### src/rtl/tomasulo_pkg.sv
// Shared Tomasulo datapath constants: functional-unit count, bus widths,
// functional-unit index map and the reserved "no producer" tag.
package tomasulo_pkg;

  localparam int NUM_FU  = 4;
  localparam int DATA_W  = 32;
  localparam int LABEL_W = 4;

  localparam int FU_ALU = 0;
  localparam int FU_MUL = 1;
  localparam int FU_DIV = 2;
  localparam int FU_LS  = 3;

  localparam logic [LABEL_W-1:0] LABEL_NONE = '0;

endpackage

### src/rtl/rr_pick.sv
// Rotating priority encoder: grants the first asserted request found when
// scanning upward from the pointer, wrapping modulo N. Purely combinational
// so it can also serve the reservation-station issue selectors.
module rr_pick #(
  parameter int N     = 4,
  parameter int IDX_W = (N > 1) ? $clog2(N) : 1
) (
  input  logic [N-1:0]     i_req,
  input  logic [IDX_W-1:0] i_ptr,
  output logic [N-1:0]     o_grant,
  output logic [IDX_W-1:0] o_idx,
  output logic             o_valid
);

  logic [IDX_W-1:0] w_pos;

  // Walk the requesters in priority order starting at the pointer; first hit wins.
  always_comb begin
    o_grant = '0;
    o_idx   = '0;
    o_valid = 1'b0;
    w_pos   = '0;
    for (int k = 0; k < N; k++) begin
      w_pos = IDX_W'((int'(i_ptr) + k) % N);
      if (!o_valid && i_req[w_pos]) begin
        o_grant[w_pos] = 1'b1;
        o_idx          = w_pos;
        o_valid        = 1'b1;
      end
    end
  end

endmodule

### src/rtl/cdb_arbiter.sv
// Common data bus arbiter: round-robin grant among the functional units,
// registered one-cycle-later broadcast of the winning result, and a sticky
// flag for requests that carry the reserved label 0.
import tomasulo_pkg::*;

module cdb_arbiter #(
  parameter int NUM_FU  = tomasulo_pkg::NUM_FU,
  parameter int DATA_W  = tomasulo_pkg::DATA_W,
  parameter int LABEL_W = tomasulo_pkg::LABEL_W
) (
  input  logic                      clk,
  input  logic                      RST,
  input  logic [NUM_FU-1:0]         require,
  input  logic [NUM_FU*DATA_W-1:0]  data,
  input  logic [NUM_FU*LABEL_W-1:0] label,
  input  logic                      hold,
  output logic [NUM_FU-1:0]         requireAC,
  output logic                      BCEN,
  output logic [DATA_W-1:0]         BCdata,
  output logic [LABEL_W-1:0]        BClabel,
  output logic                      tag_err
);

  localparam int PTR_W = (NUM_FU > 1) ? $clog2(NUM_FU) : 1;

  logic [NUM_FU-1:0]  w_valid;
  logic [NUM_FU-1:0]  w_zeroLabel;
  logic [NUM_FU-1:0]  w_req;
  logic [NUM_FU-1:0]  w_grant;
  logic [PTR_W-1:0]   w_idx;
  logic               w_any;
  logic [DATA_W-1:0]  w_selData;
  logic [LABEL_W-1:0] w_selLabel;

  logic [PTR_W-1:0]   r_rrPtr;
  logic               r_bcen;
  logic [DATA_W-1:0]  r_bcData;
  logic [LABEL_W-1:0] r_bcLabel;
  logic               r_tagErr;

  // Split each request into "grantable" (real tag) and "bad" (label 0, never granted).
  always_comb begin
    w_valid     = '0;
    w_zeroLabel = '0;
    for (int i = 0; i < NUM_FU; i++) begin
      if (label[i*LABEL_W +: LABEL_W] == LABEL_W'(LABEL_NONE)) begin
        w_zeroLabel[i] = require[i];
      end else begin
        w_valid[i] = require[i];
      end
    end
  end

  // Reset and stall both suppress every grant, so the picker sees no requests.
  assign w_req = (RST || hold) ? '0 : w_valid;

  rr_pick #(
    .N     (NUM_FU),
    .IDX_W (PTR_W)
  ) u_pick (
    .i_req   (w_req),
    .i_ptr   (r_rrPtr),
    .o_grant (w_grant),
    .o_idx   (w_idx),
    .o_valid (w_any)
  );

  assign requireAC = w_grant;

  // Route the granted unit's result and tag toward the broadcast register.
  always_comb begin
    w_selData  = '0;
    w_selLabel = '0;
    for (int i = 0; i < NUM_FU; i++) begin
      if (w_grant[i]) begin
        w_selData  = data[i*DATA_W +: DATA_W];
        w_selLabel = label[i*LABEL_W +: LABEL_W];
      end
    end
  end

  // Broadcast register, round-robin pointer advance and sticky bad-tag flag.
  always_ff @(posedge clk) begin
    if (RST) begin
      r_rrPtr   <= '0;
      r_bcen    <= 1'b0;
      r_bcData  <= '0;
      r_bcLabel <= '0;
      r_tagErr  <= 1'b0;
    end else begin
      r_bcen <= w_any;
      if (w_any) begin
        r_bcData  <= w_selData;
        r_bcLabel <= w_selLabel;
        r_rrPtr   <= (w_idx == PTR_W'(NUM_FU - 1)) ? '0 : w_idx + PTR_W'(1);
      end
      if (|w_zeroLabel) begin
        r_tagErr <= 1'b1;
      end
    end
  end

  assign BCEN    = r_bcen;
  assign BCdata  = r_bcData;
  assign BClabel = r_bcLabel;
  assign tag_err = r_tagErr;

endmodule

### config.mk
export PLATFORM = asap7
export DESIGN_NAME = cdb_arbiter
export DESIGN_NICKNAME = d
export VERILOG_FILES = /design/src/rtl/tomasulo_pkg.sv /design/src/rtl/rr_pick.sv /design/src/rtl/cdb_arbiter.sv
export SDC_FILE = /design/constraint.sdc
export NUM_CORES = 1
export LEC_CHECK = 0
export BUFFER_PORTS_ARGS = -buffer_cell BUFx4_ASAP7_75t_R
export CAP_MARGIN = 5
export CORE_ASPECT_RATIO = 1.25
export CORE_MARGIN = 1
export CORE_UTILIZATION = 48
export CORNER = BC
export CTS_CLUSTER_SIZE = 28
export DETAILED_ROUTE_END_ITERATION = 16
export GPL_TIMING_DRIVEN = 0
export PLACE_DENSITY = 0.83
export SETUP_SLACK_MARGIN = 15.0
export SYNTH_ARGS = -nofsm -noshare
export SYNTH_HDL_FRONTEND = slang
export SYNTH_SLANG_ARGS = --single-unit
### constraint.sdc
# times in ps, capacitances in fF
create_clock -name clk -period 290 [get_ports clk]
set_input_delay 58 -clock clk [delete_from_list [all_inputs] [get_ports clk]]
set_output_delay 58 -clock clk [all_outputs]
set_load 10 [all_outputs]
==> results.json, run 1 <==
{
  "max-slew-margin-rel_pct": 86.79,
  "maxSlewViolCount": 0,
  "synth_area_per_cell_um2": 0.1183,
  "final_common_cell": "BUFx4",
  "cp_slowest_cell": "OR4x1",
  "synth.ff_latch_count": 40,
  "grt_overflow": 0,
  "nNetsFinal": 776,
  "dp_hpwl_mm": 1.312,
  "syn-cell-area_um2": 48.86,
  "cts_max_path_buffers": 2,
  "h-tree-depth": 2,
  "wl_per_cell_um": 2.357,
  "holdBufCountCts": 0,
  "path_class": "input pin to primary output",
  "synth_comb_area_leader": "compound AO/OA/AOI/OAI gates",
  "p_leak_nw": 48.21,
  "end_kind": "primary output",
  "synth_compound_area_share_pct": 49.36,
  "die_h_um": 13.28,
  "ys_seq_area_share_pct": 23.87,
  "powerDensity_nw_per_um2": 10750,
  "grt_usage_pct": 13.42,
  "wl_m3_um": 807,
  "drt-m2-wl_um": 516,
  "skew_ps": 1.761,
  "antenna_cells": 0,
  "numCtsBuffers": 5,
  "die_x_um": 11.02,
  "cpMostUsedCell": "BUFx12f",
  "crit_start": "label[15]",
  "layout_common_cells": "185 x BUFx4, 68 x AO21x1, 45 x INVx1",
  "m4_length_um": 192,
  "rr_worst_depth": 9,
  "num_vias": 5448,
  "io_pins": 193,
  "die_area_um2": 146.4,
  "drcViolationCount": 0,
  "cp-start-kind": "input pin",
  "max_slew.worst_pin.slew_ps": 42.26,
  "required_ps": 232,
  "period_needed_ps": 276.6,
  "whs_path_depth": 2,
  "rows": 41,
  "syn-num-nets": 564,
  "status": "finished, final reports clean",
  "placed_area_um2": 70.74,
  "synthXorXnorAreaFrac_pct": 0,
  "synthAdderAreaFrac_pct": 0,
  "ys_types": 28,
  "core_um2": 99.23,
  "drt-pass1-iter-count": 4,
  "final_cell_area_um2": 73.75,
  "drtIter0Drc": 176,
  "fin_crit_sh_pct": 95.36,
  "grt_max_degree": 12,
  "hold_path.class": "input pin to register",
  "wl_mm": 1.669,
  "synthSimpleGateAreaFrac_pct": 14.89,
  "cts_root_buf": "BUFx4",
  "path_cells": "BUFx4, OR4x1, NAND3x1, AO21x1, OA211x2, BUFx6f, BUFx12f, BUFx12f",
  "r2r_end": "BCdata[30]",
  "crit_end": "requireAC[1]",
  "setup_tns_ps": 0,
  "rsz0062_at_grt": "yes",
  "syn-instance-count": 413,
  "start_util_pct": 49.24,
  "clk_pin_slew_ps": 19,
  "clock-sinks": 40,
  "max_stage_delay_ps": 35,
  "r2r_slack_ps": 73,
  "finalSetupViolations": 0,
  "fmax_mhz": 3616,
  "via_per_inst": 7.695,
  "tritoncts": "built",
  "ir_drop_v": 0.003592,
  "drive_above_1_share_pct": 52.40,
  "gp_congestion": 0.5662,
  "ant_nets": 0,
  "yosysWarnings": 1,
  "port_buffers": 191,
  "cp_max_fo": 8,
  "crit-reg2reg-launch": "r_rrPtr[1]",
  "hold_viol": 0,
  "maxCapViolations": 0,
  "arrival_ps": 219,
  "insertion_delay_ps": 42,
  "grt_pass1_wl_mm": 2.541,
  "grt_pass1_vias": 5217,
  "area_growth_pct": 50.94
}
==> metrics by stage <==
stage | instances | worst slack, ps | hold WS [ps] | util (%) | power [mW]
4_1_cts | 706 | 11.78 | 23.90 | 73.92 | 0.7912
2_1_floorplan | 413 | 26.42 | 40.44 | - | 0.5161
6_report | 708 | 13.45 | 23.57 | 74.32 | 0.7927
3_3_place_gp | 686 | -13.40 | 41.76 | 71.29 | 0.6553
5_1_grt | 708 | 11.62 | 23.54 | 74.32 | 0.8104
3_5_place_dp | 686 | -14.87 | 41.37 | 71.29 | 0.6574
==> cell usage after synthesis <==
cell | number | area [µm²]
AND2x2 | 9 | 0.7873
AND3x1 | 37 | 3.237
AND3x2 | 1 | 0.1021
AND3x4 | 1 | 0.2041
AND4x1 | 3 | 0.3062
AO21x1 | 68 | 5.949
AO221x1 | 36 | 5.249
AO32x1 | 31 | 3.616
AO33x2 | 1 | 0.1458
AOI21x1 | 5 | 0.5832
AOI221x1 | 10 | 2.041
BUFx2 | 25 | 1.823
BUFx3 | 5 | 0.4374
BUFx4f | 4 | 0.4666
BUFx6f | 7 | 1.021
DFFHQNx1 | 40 | 11.66
INVx1 | 45 | 1.968
INVx4 | 1 | 0.08748
NAND2x1 | 14 | 1.225
NAND3x1 | 3 | 0.4811
NAND3x2 | 1 | 0.2916
NOR2x1 | 1 | 0.08748
NOR2x2 | 1 | 0.1458
OA211x2 | 17 | 1.983
OA21x2 | 40 | 4.082
OA222x2 | 1 | 0.1750
OAI22x1 | 2 | 0.2916
OR4x1 | 4 | 0.4082
==> cells by family (layout without fill, tap and decap cells) <==
group,count (synthesis),count (layout)
buf+inv,87,300
compound gates,211,211
flops,40,40
simple gates,75,75
==> registers in the layout, summed over array words and instances (netlist names) <==
| signal | flops |
|---|---|
| tag_err | 1 |
| BCdata | 32 |
| r_rrPtr | 2 |
| BClabel | 4 |
| BCEN | 1 |
==> repair_timing <==
| action | CTS | global route |
|---|---|---|
| setup endpoints to repair | 4 | 4 |
| pin swaps | 11 | 8 |
| gates resized for setup | 15 | 12 |
| setup buffers | 12 | 2 |
==> critical path: cells and delay by family <==
family                 cells  cell delay, ps
buffers and inverters      4              58
AO/OA/AOI/OAI              2              39
AND/OR/NAND/NOR            2              58
==> routing by layer <==
| layer | GRT usage (%) | part of all wire [%] |
|---|---|---|
| M7 | 0 | 0 |
| M6 | 0 | 0 |
| M5 | 7.817 | 9.2 |
| M4 | 3.797 | 12 |
| M3 | 27.23 | 48 |
| M2 | 26.92 | 31 |
==> area by class of cell <==
class / instances / area, µm²
well taps: 82 / 2.391
clock buffers: 8 / 0.7727
flip-flops and latches: 40 / 11.66
inverters: 46 / 2.056
fillers: 561 / 25.49
multi-input cells: 286 / 31.51
plain buffers: 41 / 4.097
repair buffers: 205 / 21.26
==> how the worst min path moves through the flow <==
| stage | startpoint | to | slack [ps] |
|---|---|---|---|
| after CTS | RST | BCdata[31] | 24 |
| after global routing | RST | BCdata[31] | 24 |
| final | RST | BCdata[31] | 24 |
| after floorplan | BCdata[14] | BCdata[14] | 40 |
| after global placement | BCdata[8] | BCdata[8] | 42 |
| after detailed placement | BCdata[8] | BCdata[8] | 41 |
==> power breakdown <==
| part | switching (mW) | leakage, nW | internal [mW] |
|---|---|---|---|
| combinational | 0.201 | 41.2 | 0.210 |
| sequential | 0.0111 | 6.46 | 0.239 |
| clock | 0.0720 | 0.554 | 0.0585 |
| total | 0.284 | 48.2 | 0.508 |
(Power assumes the default switching activity.)
==> run 2: changes to the inputs <==
SETUP_SLACK_MARGIN = 30.0   (was 15.0)
==> results.json, run 2 (synthesis results as in run 1) <==
{
  "maxCapViolations": 0,
  "grt_usage_pct": 13.53,
  "cp_max_fo": 4,
  "grt_overflow": 0,
  "clock-sinks": 40,
  "io_pins": 193,
  "end_kind": "primary output",
  "die_area_um2": 146.4,
  "clk_pin_slew_ps": 18,
  "antenna_cells": 0,
  "drt-pass1-iter-count": 4,
  "ir_drop_v": 0.004324,
  "placed_area_um2": 70.86,
  "cts_root_buf": "BUFx4",
  "multi_input_area_um2": 31.62,
  "cts_max_path_buffers": 2,
  "die_x_um": 11.02,
  "rows": 41,
  "start_util_pct": 49.24,
  "arrival_ps": 210,
  "nNetsFinal": 780,
  "port_buffers": 191,
  "drive_above_1_share_pct": 52.78,
  "path_class": "input pin to primary output",
  "hold_path.class": "input pin to register",
  "num_vias": 5478,
  "die_h_um": 13.28,
  "grt_max_degree": 12,
  "via_per_inst": 7.705,
  "core_um2": 99.23,
  "max-slew-margin-rel_pct": 86.79,
  "seq_area_um2": 11.66,
  "status": "finished, final reports clean",
  "wl_per_cell_um": 2.353,
  "fmax_mhz": 3734,
  "skew_ps": 2.536,
  "cp-start-kind": "input pin",
  "tritoncts": "built",
  "area_growth_pct": 52.76,
  "layout_common_cells": "184 x BUFx4, 68 x AO21x1, 44 x INVx1",
  "hold_viol": 0,
  "dp_worst_setup_slack_ps": -15.15,
  "hold_slack_ps": 23.69,
  "powerDensity_nw_per_um2": 10800,
  "fin_util_pct": 75.21,
  "required_ps": 232,
  "insertion_delay_ps": 42,
  "grt_pass1_vias": 5312,
  "layout_setup_ws_ps": 22.20,
  "largest_register_ff_count": 32,
  "grt_pass1_wl_mm": 2.575,
  "final_common_cell": "BUFx4",
  "nFillCells": 545,
  "wl_mm": 1.673,
  "drcViolationCount": 0,
  "period_needed_ps": 267.8,
  "maxSlewViolCount": 0,
  "final_cell_area_um2": 74.64,
  "rsz0062_at_grt": "yes",
  "ant_nets": 0,
  "h-tree-depth": 2,
  "fin_crit_sh_pct": 92.35,
  "numCtsBuffers": 5,
  "finalSetupViolations": 0,
  "max_slew.worst_pin.slew_ps": 42.28,
  "dp_hpwl_mm": 1.295,
  "holdBufCountCts": 0,
  "p_leak_nw": 49.41,
  "gp_congestion": 0.5734,
  "drtIter0Drc": 208
}
-- run 2: changes by cell type in the layout (fill, tap and decap cells not counted), moves of 2 or more --
cell	delta
BUFx12f	+2
BUFx4f	-4
BUFx3	+4
BUFx6f	+2
AND2x2	-2
AND2x4	+2
-- run 2: critical path, stage by stage --
cell and delay [ps]:
BUFx12f 10, OR4x1 38, NAND3x1 21, OA21x2 20, OA211x2 21, BUFx6f 14
BUFx12f 12, BUFx12f 13
-- run 2: path summary, 6_finish.rpt --
check	from	endpoint	slack (ps)	cells after the start
worst max-delay path	label[10]	requireAC[1]	22	8
worst min-delay path	RST	BCdata[8]	24	2
worst max register to register	r_rrPtr[1]	BCdata[29]	74	9
worst min register to register	BCdata[8]	BCdata[8]	42	1
-- run 2: metrics by stage --
step	std cells	power (mW)	setup TNS, ps
after CTS	711	0.8051	0
after global placement	686	0.6558	-48.52
after global routing	711	0.8250	0
after floorplan	413	0.5167	0
after detailed placement	686	0.6577	-48.58
final	711	0.8063	0
-- run 2: area by class of cell --
type	instances	share of cell area (%)
buffer	41	5.528
clock buffer	7	1.094
inverter	46	2.774
multi-input combinational	286	42.37
sequential	40	15.63
tap	82	3.204
timing repair buffer	209	29.40
-- run 2: per-layer routing --
| layer | vias to the layer above | track usage [%] | wire length [µm] |
|---|---|---|---|
| M1 | 2028 | - | - |
| M2 | 2701 | 26.61 | 476 |
| M3 | 610 | 28.54 | 830 |
| M4 | 139 | 3.797 | 226 |
| M5 | 0 | 7.007 | 140 |
| M6 | 0 | 0 | 0 |
| M7 | - | 0 | 0 |
-- run 2: timing repair --
item / 4_1_cts / 5_1_grt
endpoints found under the setup margin: 4 / 4
resized for setup: 34 / 1
pin swaps: 18 / 0
gates cloned: 0 / 0
setup buffers: 18 / 0
-- run 2: where the power goes --
group          internal [mW]  switching [mW]  total [mW]
clock network         0.0690          0.0702       0.139
registers              0.240          0.0113       0.251
logic                  0.214           0.203       0.416
==> run 3: changes to the inputs <==
PLACE_DENSITY = 0.94   (was 0.83)
clock period = 280 ps   (was 290 ps; I/O delays follow)
==> results.json, run 3 (synthesis results as in run 1) <==
{
  "status": "finished, final reports clean",
  "die_area_um2": 146.4,
  "grt_usage_pct": 13.80,
  "skew_ps": 2.164,
  "cp_max_fo": 3,
  "fin_crit_sh_pct": 95.02,
  "ir_drop_v": 0.004171,
  "final_cell_area_um2": 74.80,
  "clock-sinks": 40,
  "crit_start": "label[15]",
  "wl_per_cell_um": 2.416,
  "cp-start-kind": "input pin",
  "rsz0062_at_grt": "yes",
  "num_vias": 5593,
  "nNetsFinal": 780,
  "placed_area_um2": 71.09,
  "nFillCells": 502,
  "cts_max_path_buffers": 2,
  "area_growth_pct": 53.09,
  "crit-reg2reg-launch": "r_rrPtr[1]",
  "drcViolationCount": 0,
  "setup_tns_ps": 0,
  "die_h_um": 13.28,
  "arrival_ps": 210,
  "core_um2": 99.23,
  "grt_pass1_vias": 5503,
  "ant_nets": 0,
  "dp_hpwl_mm": 1.323,
  "numCtsBuffers": 5,
  "hold_viol": 0,
  "drtIter0Drc": 210,
  "end_kind": "primary output",
  "wl_mm": 1.720,
  "grt_overflow": 0,
  "hp-start": "RST",
  "clk_pin_slew_ps": 20,
  "rr_worst_depth": 9,
  "whs_path_depth": 2,
  "via_per_inst": 7.855,
  "largest_register_ff_count": 32,
  "hold_path.class": "input pin to register",
  "io_pins": 193,
  "p_leak_nw": 49.58,
  "tritoncts": "built",
  "antenna_cells": 0,
  "grt_max_degree": 12,
  "fin_util_pct": 75.37,
  "max_slew.worst_pin.slew_ps": 36.60,
  "path_class": "input pin to primary output",
  "maxSlewViolCount": 0,
  "hold_slack_ps": 19.21,
  "cts_root_buf": "BUFx4",
  "max-slew-margin-rel_pct": 88.56,
  "required_ps": 224,
  "h-tree-depth": 2,
  "maxCapViolations": 0,
  "final_common_cell": "BUFx4",
  "finalSetupViolations": 0,
  "drive_above_1_share_pct": 52.70,
  "powerDensity_nw_per_um2": 11090,
  "period_needed_ps": 266.1,
  "die_x_um": 11.02,
  "grt_pass1_wl_mm": 2.611,
  "fmax_mhz": 3759,
  "gp_congestion": 0.5541,
  "insertion_delay_ps": 42,
  "holdBufCountCts": 0,
  "port_buffers": 191,
  "layout_common_cells": "181 x BUFx4, 68 x AO21x1, 44 x INVx1",
  "start_util_pct": 49.24,
  "rows": 41,
  "drt-pass1-iter-count": 4
}
-- run 3: final timing paths --
path	slack [ps]	end
worst max register to register	63	BClabel[3]
worst min register to register	43	BCdata[8]
worst min-delay path	19	tag_err
worst max-delay path	14	requireAC[2]
-- run 3: power by group --
part	internal, mW	switching, mW
sequential	0.248	0.0118
combinational	0.222	0.212
clock	0.0606	0.0751
total	0.531	0.299
-- run 3: worst max-delay path, stage by stage --
cell	delay [ps]
BUFx4	16
OR4x1	36
AND3x1	21
OAI22x1	13
BUFx3	17
AO21x1	16
AND2x4	17
BUFx12f	14
-- run 3: through the flow --
stage | power [mW] | setup slack (ps) | cells
after floorplan | 0.5362 | 25.73 | 413
after global placement | 0.6796 | -25.44 | 686
after detailed placement | 0.6832 | -24.86 | 686
after CTS | 0.8249 | 17.80 | 710
after global routing | 0.8462 | 12.39 | 712
final | 0.8297 | 13.94 | 712
-- run 3: metal layers --
metal,track usage [%],vias up,wire (µm)
M1,-,2030,-
M6,0,0,0
M4,3.906,141,219
M7,0,-,0
M3,29.87,596,863
M2,26.59,2826,500
M5,6.784,0,137
-- run 3: layout make-up --
| cell class | instances | area [µm²] | area share, % |
|---|---|---|---|
| multi-input cells | 287 | 31.76 | 42.46 |
| plain buffers | 41 | 4.243 | 5.673 |
| clock buffers | 8 | 0.7727 | 1.033 |
| well taps | 82 | 2.391 | 3.197 |
| repair buffers | 208 | 21.90 | 29.28 |
| inverters | 46 | 2.070 | 2.768 |
| flip-flops and latches | 40 | 11.66 | 15.59 |
-- run 3: repair_timing --
action                                  CTS  global route
endpoints found under the setup margin    4             4
gates resized for setup                  36             0
cloned                                    1             0
setup buffers                            15             2
pin swaps                                20             6
